--- config.mk ---
export PLATFORM = asap7
export DESIGN_NAME = cell_array_driver
export DESIGN_NICKNAME = d
export VERILOG_FILES = /design/src/rtl/cell_array_pkg.sv /design/src/rtl/cell_array_driver.sv
export SDC_FILE = /design/constraint.sdc
export NUM_CORES = 1
export LEC_CHECK = 0
export BUFFER_PORTS_ARGS = -buffer_cell BUFx2_ASAP7_75t_R
export CORE_ASPECT_RATIO = 1.2
export CORE_MARGIN = 0.5
export CORE_UTILIZATION = 54
export CORNER = BC
export DETAILED_ROUTE_END_ITERATION = 8
export PLACE_DENSITY_LB_ADDON = 0.3
export SLEW_MARGIN = 10
export SYNTH_ARGS = -nofsm -noshare
export SYNTH_HDL_FRONTEND = slang
export SYNTH_SLANG_ARGS = --single-unit
--- constraint.sdc ---
# times in ps, capacitances in fF
create_clock -name clk -period 210 [get_ports clk]
set_clock_uncertainty 15 [all_clocks]
set_input_delay 21 -clock clk [delete_from_list [all_inputs] [get_ports clk]]
set_output_delay 21 -clock clk [all_outputs]
set_load 5 [all_outputs]
--- src/rtl/cell_array_pkg.sv ---
// Shared definitions for the cell array driver.
// Holds the sequencer state encoding and the helpers that derive the
// Linux IO word count (S1) and the RAM word count (S2) from parameters.
package cell_array_pkg;

  typedef enum logic [3:0] {
    IDLE,
    LOAD_REQ,
    LOAD_WR,
    LOAD_HOLD,
    IN_WR,
    SETTLE,
    OUT_RD,
    OUT_CAP,
    DONE
  } state_t;

  // Number of PORT_WIDTH words in one DIMX-wide Linux IO row.
  function automatic int s1_words(input int dimx, input int port_width);
    return dimx / port_width;
  endfunction

  // Number of addressable genome words in the cell array RAM.
  function automatic int s2_words(input int addr_width);
    return 1 << addr_width;
  endfunction

endpackage

--- src/rtl/cell_array_driver.sv ---
// Cell array driver: optionally streams a genome into the cell array RAM
// (S2 master), writes a test vector to the Linux IO inputs (S1 master),
// waits for the array to settle, then reads back the output vector.
//
// Ports:
//   clk, rst          clock, asynchronous active-low reset
//   start, load_en    run request (IDLE only) and genome reload select
//   test_in/test_out  DIMX-wide input vector / captured output vector
//   busy, done        sequence in progress / one-cycle completion pulse
//   in_valid/in_ready/in_data   genome word stream
//   m1_*              S1 Linux IO master (read/write, address, data)
//   m2_*              S2 RAM master (write, address, data)
module cell_array_driver
  import cell_array_pkg::*;
#(
  parameter int DIMX             = 64,
  parameter int PORT_WIDTH       = 32,
  parameter int S1_ADDRESS_WIDTH = 1,
  parameter int S2_ADDRESS_WIDTH = 9,
  parameter int SETTLE_CYCLES    = 16
) (
  input  logic                        clk,
  input  logic                        rst,
  input  logic                        start,
  input  logic                        load_en,
  input  logic [DIMX-1:0]             test_in,
  output logic [DIMX-1:0]             test_out,
  output logic                        busy,
  output logic                        done,
  input  logic                        in_valid,
  output logic                        in_ready,
  input  logic [PORT_WIDTH-1:0]       in_data,
  output logic                        m1_read,
  output logic                        m1_write,
  output logic [S1_ADDRESS_WIDTH-1:0] m1_address,
  output logic [PORT_WIDTH-1:0]       m1_writedata,
  input  logic [PORT_WIDTH-1:0]       m1_readdata,
  output logic                        m2_write,
  output logic [S2_ADDRESS_WIDTH-1:0] m2_address,
  output logic [PORT_WIDTH-1:0]       m2_writedata
);

  localparam int S1_WORDS = s1_words(DIMX, PORT_WIDTH);
  localparam int S2_WORDS = s2_words(S2_ADDRESS_WIDTH);
  localparam int KW       = $clog2(S1_WORDS) + 1;
  localparam int IW       = $clog2(S2_WORDS) + 1;
  localparam int SW       = $clog2(SETTLE_CYCLES) + 1;

  localparam logic [KW-1:0] K_LAST      = KW'(S1_WORDS - 1);
  localparam logic [IW-1:0] IDX_LAST    = IW'(S2_WORDS - 1);
  localparam logic [SW-1:0] SETTLE_LAST = SW'(SETTLE_CYCLES - 1);

  state_t                state;
  state_t                next_state;
  logic [KW-1:0]         k;
  logic [IW-1:0]         idx;
  logic [SW-1:0]         settle_cnt;
  logic [PORT_WIDTH-1:0] word_reg;
  logic [DIMX-1:0]       test_in_reg;
  logic [DIMX-1:0]       test_out_reg;

  always_ff @(posedge clk or negedge rst) begin
    if (!rst) state <= IDLE;
    else      state <= next_state;
  end

  always_comb begin
    next_state = state;
    case (state)
      IDLE:      if (start) next_state = load_en ? LOAD_REQ : IN_WR;
      LOAD_REQ:  if (in_valid) next_state = LOAD_WR;
      LOAD_WR:   next_state = LOAD_HOLD;
      LOAD_HOLD: next_state = (idx == IDX_LAST) ? IN_WR : LOAD_REQ;
      IN_WR:     if (k == K_LAST) next_state = SETTLE;
      SETTLE:    if (settle_cnt == SETTLE_LAST) next_state = OUT_RD;
      OUT_RD:    next_state = OUT_CAP;
      OUT_CAP:   next_state = (k == K_LAST) ? DONE : OUT_RD;
      DONE:      next_state = IDLE;
      default:   next_state = IDLE;
    endcase
  end

  // Datapath registers. The genome index saturates at the last word rather
  // than wrapping, so the RAM address stays stable through the final hold
  // cycle and the IN_WR phase that follows it.
  always_ff @(posedge clk or negedge rst) begin
    if (!rst) begin
      k            <= '0;
      idx          <= '0;
      settle_cnt   <= '0;
      word_reg     <= '0;
      test_in_reg  <= '0;
      test_out_reg <= '0;
    end else begin
      case (state)
        IDLE: begin
          if (start) begin
            test_in_reg <= test_in;
            idx         <= '0;
            k           <= '0;
            settle_cnt  <= '0;
          end
        end
        LOAD_REQ: begin
          if (in_valid) word_reg <= in_data;
        end
        LOAD_HOLD: begin
          if (idx != IDX_LAST) idx <= idx + IW'(1);
        end
        IN_WR: begin
          if (k == K_LAST) begin
            k          <= '0;
            settle_cnt <= '0;
          end else begin
            k <= k + KW'(1);
          end
        end
        SETTLE: begin
          if (settle_cnt != SETTLE_LAST) settle_cnt <= settle_cnt + SW'(1);
        end
        OUT_CAP: begin
          test_out_reg[k*PORT_WIDTH +: PORT_WIDTH] <= m1_readdata;
          if (k != K_LAST) k <= k + KW'(1);
        end
        default: ;
      endcase
    end
  end

  // Strobes decode straight from the state register, so they are mutually
  // exclusive by construction and drop together with an asynchronous reset.
  assign in_ready     = (state == LOAD_REQ);
  assign m2_write     = (state == LOAD_WR);
  assign m1_write     = (state == IN_WR);
  assign m1_read      = (state == OUT_RD);
  assign done         = (state == DONE);
  assign busy         = (state != IDLE) && (state != DONE);
  assign m2_address   = S2_ADDRESS_WIDTH'(idx);
  assign m2_writedata = word_reg;
  assign m1_address   = S1_ADDRESS_WIDTH'(k);
  assign m1_writedata = (state == IN_WR) ? test_in_reg[k*PORT_WIDTH +: PORT_WIDTH] : '0;
  assign test_out     = test_out_reg;

endmodule

==> flow_summary.yaml, run 1 <==
outcome:
  status: "finished, violations left"
  violations: "hold timing, setup timing"
cts:
  cts_buffers: 17
  cts_tree: "done"
  clk_latency_ps: 65
  cts_num_sinks: 181
  clk_path_buf_depth: 2
  clk_pin_slew_ps: 18
  h-tree-depth: 4
  cts_root_buf: "BUFx4"
layout:
  drive_above_1_share_pct: 56.3
  syn_to_final_growth_pct: 74.2
  n_antenna_cell: 0
  fin_nets: 2101
timing:
  rsz0062_at_grt: "yes"
  hold_ws_ps: -0.321
  worst_slew_pin_slew_ps: 110
  layout_min_cycle_time_ps: 280
  fin_crit_sh_pct: 133
  clock.fmax_ghz: 3.57
  tns_ps: -7311
  drv_slew: 0
  hold_viol: 1
  setup_viol: 219
  setup_ws_ps: -70.3
  slew-limit-headroom_pct: 65.6
floorplanning:
  core_area_sq_um: 234
  ios: 277
  die_y_microns: 17.9
  dieArea_sq_um: 269
  initial_core_util_pct: 54.7
  rows: 62
  die_w_microns: 15.1
critical_path:
  path_max_fanout: 6
  crit_family: "simple AND/OR/NAND/NOR gates"
  arrival_ps: 244
  cp.buffers_inverters: 3
  start_kind: "flop"
  critical_path_class: "flop to output pin"
  critPathMaxStageDelay_ps: 46
  slowest_stage: "DFFASRHQNx1"
  cp_cell_sequence: "NAND2x1 > OR3x2 > INVx3 > AND2x4 > BUFx4f > OA211x2 > BUFx4f"
  worstSetupEndpointType: "output pin"
  worstPathRequired_ps: 174
  path_common_cell: "BUFx4f"
detailed_routing:
  drt_wl_total_microns: 5720
  wl_per_cell_microns: 2.72
  m2_length_microns: 1270
  drt_first_pass_iters: 4
  drcViolationCount: 0
  dr_wl_m4_microns: 934
  m3_length_microns: 3060
  vias: 15100
  first_iter_violations: 470
  ant_nets: 0
  top_layer_used: "M7"
  viasPerCell: 7.15
power_and_ir_drop:
  p_per_area_nw_per_um2: 40400
  total_power_uw: 9010
  power_leakage_uw: 0.127
  ir_drop_mv: 20.8
synthesis:
  syn-cell-area_sq_um: 128
  seq_area_frac_synth_pct: 53.6
  ys_seq_elements: 181
  synthCells: 893
  avgSynthCellArea_sq_um: 0.143
  yosys.cell_types.count: 32
  yosys_warnings: 1
placement:
  hpwl_microns: 2110
  gp_congestion: 0.573
  io_buffers: 276
  dp_slack_ps: -4.63
global_routing:
  grt_pass1_wl_microns: 5790
  grt_max_degree: 54
  overflow: 0
  grt_pass1_vias: 11400
  track_usage_pct: 16.9
min_path:
  hold_path.class: "input port to flop"
flow_run:
  cap_viol_max_count: 0
==> final cells by class <==
class                   count  area [sq um]
repair buffers            936          81.0
well taps                 124          3.62
repair inverters            1        0.0875
clock buffers              23          4.27
flip-flops and latches    181          68.6
clock inverters             9         0.802
inverters                 151          6.84
tie cells                 181          7.92
multi-input cells         499          50.0
fillers                   474          11.0
==> power by group <==
part	leakage, uW	switching [uW]	internal [uW]
Combinational	0.102	2670	2480
Clock	0.00458	548	586
Sequential	0.0206	598	2130
==> worst register-to-register path: stages, from the launching register on <==
cell,delay [ps]
DFFASRHQNx1,53
BUFx3,24
BUFx6f,15
BUFx6f,15
NOR2x2,9
AND3x1,23
AND3x2,37
BUFx12f,22
NOR2x1,18
AO21x1,19
==> metal layers <==
layer / vias to the layer above / GRT usage [%]
M4: 431 / 4.87
M3: 2262 / 38.7
M7: - / 0
M1: 4819 / -
M5: 13 / 4.63
M2: 7522 / 34.0
M6: 8 / 0
==> synthesized netlist by cell type <==
master,count,area (sq um)
AND2x2,13,1.14
AND2x4,2,0.292
AND3x1,39,3.41
AND4x1,7,0.714
AND4x2,1,0.117
AO21x1,171,15.0
AO21x2,8,0.816
AO22x1,2,0.262
AO31x2,1,0.233
AO32x1,4,0.467
BUFx12f,7,1.84
BUFx2,34,2.48
BUFx3,12,1.05
BUFx4f,3,0.350
BUFx6f,8,1.17
DFFASRHQNx1,181,68.6
INVx1,145,6.34
INVx2,5,0.292
INVx4,1,0.0875
NAND2x1,39,3.41
NOR2x1,133,11.6
NOR3x1,1,0.160
OA211x2,34,3.97
OA21x2,14,1.43
OA31x2,1,0.219
OAI21x1,6,0.700
OR2x2,1,0.0875
OR3x1,10,0.875
OR3x2,1,0.102
OR4x1,7,0.714
OR5x1,1,0.117
TIEHIx1,1,0.0437
==> repair_timing <==
action / 4_1_cts / 5_1_grt
pin swaps: 74 / 53
hold buffers: 306 / 230
setup endpoints to repair: 82 / 219
resized for setup: 168 / 154
setup buffers: 20 / 25
cloned: 9 / 21
hold endpoints to repair: 323 / 99
==> stage by stage <==
| step | area (sq um) | instances | utilization (%) | hold WS (ps) |
|---|---|---|---|---|
| after floorplan | 136 | 1073 | - | -10.9 |
| after global placement | 159 | 1468 | 68.1 | 19.9 |
| after detailed placement | 159 | 1468 | 68.1 | 20.3 |
| after CTS | 194 | 1834 | 83.0 | -36.2 |
| after global routing | 223 | 2105 | 95.3 | -0.251 |
| final | 223 | 2105 | 95.3 | -0.321 |
==> final timing paths <==
path                                      start  slack, ps  cells past startpoint              end
worst max-delay path                   state[1]        -70                      7  m1_writedata[3]
worst min-delay path                 in_data[0]       -0.3                      6  m2_writedata[0]
worst max register to register         state[0]        -45                      9     test_out[20]
worst min register to register  test_in_reg[40]         35                      2  test_in_reg[40]
max in group asynchronous                   rst         97                      6         state[0]
min in group asynchronous                   rst          1                      5   test_in_reg[8]
==> cells by family (layout without fill, tap and decap cells) <==
kind of cell / count (synthesis) / in the layout / share of synthesized area, %
and+or+nand+nor: 255 / 257 / 17.8
DFF: 181 / 181 / 53.6
other: 1 / 181 / 0.0341
AOI/OAI and AO/OA: 241 / 242 / 18.0
buffers and inverters: 215 / 1120 / 10.6
==> cells in the final DEF, fill, tap and decap left out, types with 6 or more instances in the layout <==
cell type,count
BUFx2,775
DFFASRHQNx1,181
TIEHIx1,181
AO21x1,171
INVx1,145
NOR2x1,78
BUFx6f,75
NOR2x2,55
BUFx3,43
NAND2x1,38
AND3x1,37
OA211x2,34
BUFx12f,30
BUFx10,16
OA21x2,14
BUFx4f,12
AND2x2,11
OR3x1,9
AO21x2,8
OR4x1,7
OAI21x1,6
Note: power is estimated with default switching activity, not from simulation.
==> run 2, diff against run 1 <==
--- a/config.mk
+++ b/config.mk
@@ -16,3 +16,4 @@
 export SYNTH_ARGS = -nofsm -noshare
 export SYNTH_HDL_FRONTEND = slang
 export SYNTH_SLANG_ARGS = --single-unit
+export TNS_END_PERCENT = 5
==> run 2 against run 1 <==
  * The run ends with setup timing unresolved
  * Core utilization decreased by 7.6 points
  * Via count decreased by 9.8%
  * Count of clock-buffer cells in the layout unchanged
==> flow_summary.yaml, run 2 (synthesized netlist as in run 1, its figures left out) <==
timing:
  clock.fmax_ghz: 3.45
  worst_slew_pin_slew_ps: 113
  setup_viol: 79
  setup_ws_ps: -79.6
  slew-limit-headroom_pct: 64.7
  fin_crit_sh_pct: 138
  rsz0062_at_grt: "yes"
  drv_slew: 0
  hold_ws_ps: 1.05
  tns_ps: -2437
  layout_min_cycle_time_ps: 290
  hold_viol: 0
cts:
  clk_path_buf_depth: 2
  clk_pin_slew_ps: 13
  h-tree-depth: 4
  cts_buffers: 17
  cts_root_buf: "BUFx4"
  clk_latency_ps: 64
  cts_num_sinks: 181
  cts_tree: "done"
detailed_routing:
  first_iter_violations: 434
  viasPerCell: 6.74
  dr_wl_m4_microns: 651
  drt_first_pass_iters: 4
  drcViolationCount: 0
  m2_length_microns: 1150
  m3_length_microns: 2530
  ant_nets: 0
  vias: 13600
  drt_wl_total_microns: 4630
  wl_per_cell_microns: 2.30
floorplanning:
  initial_core_util_pct: 54.7
  die_w_microns: 15.1
  rows: 62
  die_y_microns: 17.9
  core_area_sq_um: 234
  dieArea_sq_um: 269
  ios: 277
critical_path:
  start_kind: "flop"
  worstPathRequired_ps: 174
  path_max_fanout: 53
  worstSetupEndpointType: "output pin"
  arrival_ps: 254
  critical_path_class: "flop to output pin"
  r2r_slack_ps: -13
placement:
  place_area_sq_um: 159
  hpwl_microns: 2110
  io_buffers: 276
  dp_slack_ps: -4.63
  gp_congestion: 0.573
power_and_ir_drop:
  power_leakage_uw: 0.106
  ir_drop_mv: 17.1
  total_power_uw: 8230
  p_per_area_nw_per_um2: 40100
flow_run:
  cap_viol_max_count: 0
layout:
  layout_commonest_cell: "BUFx2"
  drive_above_1_share_pct: 51.2
  syn_to_final_growth_pct: 60.3
  final_cell_mix: "753 x BUFx2, 181 x DFFASRHQNx1, 181 x TIEHIx1"
  n_antenna_cell: 0
  fin_area_sq_um: 205
  fin_nets: 2012
global_routing:
  grt_max_degree: 54
  track_usage_pct: 16.5
  overflow: 0
  grt_pass1_wl_microns: 5660
  grt_pass1_vias: 11300
outcome:
  violations: "setup timing"
  status: "finished, violations left"
min_path:
  hold_path.class: "input port to flop"
## run 2: changes by cell type in the layout (fill, tap and decap cells not counted), sizes merged
| cell | change |
|---|---|
| BUF | -85 |
| AND2 | -2 |
| INV | -1 |
| AO31 | -1 |
## run 2: final cells by class
cell class                      instances  area [sq um]
Sequential cell                       181          68.6
Timing Repair Buffer                  851          67.2
Multi-Input combinational cell        496          46.0
Fill cell                             727          28.9
Tie cell                              181          7.92
Inverter                              151          6.81
Clock buffer                           23          4.27
Tap cell                              124          3.62
Clock inverter                          9         0.802
## run 2: per-stage QoR
stage	utilization, %	cells
floorplan	-	1073
global placement	68.1	1468
detailed placement	68.1	1468
CTS	80.9	1805
global route	87.7	2016
finish	87.7	2016
## run 2: layer usage
metal	GRT usage (%)	share of wire [%]
M5	5.08	6.3
M7	0	0.13
M3	37.9	55
M2	32.3	25
M6	0	0.022
M4	4.58	14
## run 2: report_power, final
group / internal, uW / total, uW / switching [uW]
logic: 2080 / 4500 / 2420
registers: 2130 / 2630 / 493
clock network: 584 / 1110 / 521
## run 2: critical path, stage by stage, from the launching register on
cell,delay (ps)
DFFASRHQNx1,59
BUFx24,30
NAND2x1,24
OA211x2,24
BUFx6f,15
## run 2: repair_timing
action / CTS / global route
gates resized for setup: 114 / 15
setup buffers: 1 / 0
gates cloned: 2 / 0
setup endpoints to repair: 82 / 153
pin swaps: 9 / 10
hold buffers: 302 / 211
endpoints found under the hold margin: 323 / 99
## run 2: final timing paths
check,from,endpoint,cells past startpoint
min in group asynchronous,rst,test_in_reg[10],5
worst max register to register,state[0],test_out[18],7
max in group asynchronous,rst,state[2],6
worst min-delay path,start,test_in_reg[42],5
worst max-delay path,k[0],m1_writedata[4],4
worst min register to register,test_in_reg[40],test_in_reg[40],2
==> run 3, diff against run 2 <==
--- a/config.mk
+++ b/config.mk
@@ -5,7 +5,7 @@
 export SDC_FILE = /design/constraint.sdc
 export NUM_CORES = 1
 export LEC_CHECK = 0
-export BUFFER_PORTS_ARGS = -buffer_cell BUFx2_ASAP7_75t_R
+export BUFFER_PORTS_ARGS = -buffer_cell BUFx4_ASAP7_75t_R
 export CORE_ASPECT_RATIO = 1.2
 export CORE_MARGIN = 0.5
 export CORE_UTILIZATION = 54
==> run 3 against run 2 <==
  * The run still ends with setup timing unresolved
  * First-iteration DRC count is 23% lower
  * Cell area is 2.4% higher
  * Via count is 1.9% lower
  * Non-clock buffer count is 25 lower
  * Total power is 2.4% higher
  * Combinational power is 5.8% higher
  * Setup slack better by 21 ps
  * Register-to-register slack worse by 10 ps
  * Critical path depth is 3 higher
  * Die area stayed put
  * Largest power group unchanged
==> flow_summary.yaml, run 3 (synthesized netlist as in run 1, its figures left out) <==
layout:
  n_antenna_cell: 0
  drive_above_1_share_pct: 50.5
  fin_nets: 1987
  layout_commonest_cell: "BUFx2"
  fin_area_sq_um: 210
  multi_input_area_sq_um: 45.9
  regArea_sq_um: 68.6
  syn_to_final_growth_pct: 64.0
  fillers: 693
  final_cell_mix: "495 x BUFx2, 243 x BUFx4, 181 x DFFASRHQNx1, 181 x TIEHIx1, 171 x AO21x1"
  utilization_pct: 89.7
outcome:
  violations: "setup timing"
  status: "finished, violations left"
timing:
  hold_ws_ps: 4.55
  drv_slew: 0
  rsz0062_at_grt: "yes"
  slew-limit-headroom_pct: 69.2
  hold_viol: 0
  worst_slew_pin_slew_ps: 98.7
  fin_crit_sh_pct: 128
  layout_min_cycle_time_ps: 269
  tns_ps: -3260
  clock.fmax_ghz: 3.72
  setup_ws_ps: -58.6
  setup_viol: 162
min_path:
  hold_path.class: "input port to flop"
detailed_routing:
  ant_nets: 0
  dr_wl_m4_microns: 610
  m3_length_microns: 2580
  drcViolationCount: 0
  viasPerCell: 6.70
  drt_first_pass_iters: 4
  drt_wl_total_microns: 4590
  first_iter_violations: 333
  vias: 13300
  wl_per_cell_microns: 2.31
  m2_length_microns: 1160
critical_path:
  start_kind: "flop"
  path_max_fanout: 6
  slowest_stage: "DFFASRHQNx1"
  arrival_ps: 233
  critPathMaxStageDelay_ps: 52
  worstSetupEndpointType: "output pin"
  cp.buffers_inverters: 4
  critical_path_class: "flop to output pin"
  worstPathRequired_ps: 174
  cp_cell_sequence: "INVx4 > OR3x2 > INVx3 > AND2x4 > BUFx6f > OA211x2 > BUFx6f"
  crit_family: "flip-flops"
  path_common_cell: "BUFx6f"
floorplanning:
  die_w_microns: 15.1
  core_area_sq_um: 234
  ios: 277
  initial_core_util_pct: 54.7
  die_y_microns: 17.9
  dieArea_sq_um: 269
  rows: 62
placement:
  hpwl_microns: 2080
  gp_congestion: 0.559
  place_area_sq_um: 167
  io_buffers: 276
  dp_slack_ps: -10.9
power_and_ir_drop:
  power_leakage_uw: 0.112
  ir_drop_mv: 18.1
  swShare_pct: 40.4
  p_per_area_nw_per_um2: 40100
  combPwrFrac_pct: 56.5
  pwr-share-seq_pct: 31.1
  power.share.clock_pct: 12.4
  power.switching_uw: 3400
  intPower_uw: 5030
cts:
  cts_root_buf: "BUFx4"
  h-tree-depth: 4
  cts_num_sinks: 181
  cts_buffers: 17
  cts_tree: "done"
  clk_pin_slew_ps: 15
  clk_latency_ps: 65
  clk_path_buf_depth: 2
flow_run:
  cap_viol_max_count: 0
global_routing:
  grt_max_degree: 48
  overflow: 0
  grt_pass1_vias: 11200
  track_usage_pct: 16.2
  grt_pass1_wl_microns: 5580
-- run 3: cell count changes in the layout (fill, tap and decap cells not counted), sizes merged --
cell,delta
BUF,-25
INV,-2
-- run 3: repair_timing --
action	CTS	global route
pin swaps	8	7
gates resized for setup	88	5
setup endpoints to repair	157	171
gates cloned	3	0
hold buffers	300	191
setup buffers	1	1
endpoints found under the hold margin	344	102
-- run 3: layer usage --
metal  up-vias  GRT usage (%)  part of all wire (%)
M1        4584              -                     -
M2        6917           32.5                    25
M3        1546           37.0                    56
M4         276           4.84                    13
M5           0           4.72                   5.3
M6           0              0                     0
M7           -              0                     0
-- run 3: final cells by class --
class / count / area share, %
clock buffer: 23 / 1.94
clock inverter: 7 / 0.285
inverter: 151 / 3.22
multi-input combinational: 496 / 21.9
sequential: 181 / 32.7
tap: 124 / 1.72
tie: 181 / 3.77
timing repair buffer: 826 / 34.6
-- run 3: power by group through the flow --
stage / combinational, uW / clock, uW / sequential [uW]
3_5_place_dp: 4130 / 0 / 2590
4_1_cts: 4480 / 1030 / 2560
6_report: 4760 / 1050 / 2620
2_1_floorplan: 2960 / 0 / 2550
5_1_grt: 4880 / 1080 / 2640
3_3_place_gp: 4100 / 0 / 2580
-- run 3: worst paths after layout --
kind,startpoint,endpoint,slack [ps],depth (start not counted)
max in group asynchronous,rst,state[1],81,7
min in group asynchronous,rst,test_in_reg[2],12,6
worst max-delay path,state[0],m1_writedata[1],-59,7
worst min register to register,test_in_reg[37],test_in_reg[37],34,2
worst max register to register,state[0],test_in_reg[15],-24,6
worst min-delay path,test_in[33],test_in_reg[33],5,6
-- run 3: tightest hold or removal path, cell delays in order --
cell and delay (ps):
BUFx2 10, BUFx2 12, BUFx4 17, BUFx2 12, AND3x1 11, AO21x1 13
-- run 3: per-stage QoR --
step                power, uW  cells
global route             8590   1989
detailed placement       6720   1463
finish                   8430   1989
floorplan                5510   1073
CTS                      8070   1797
global placement         6680   1463
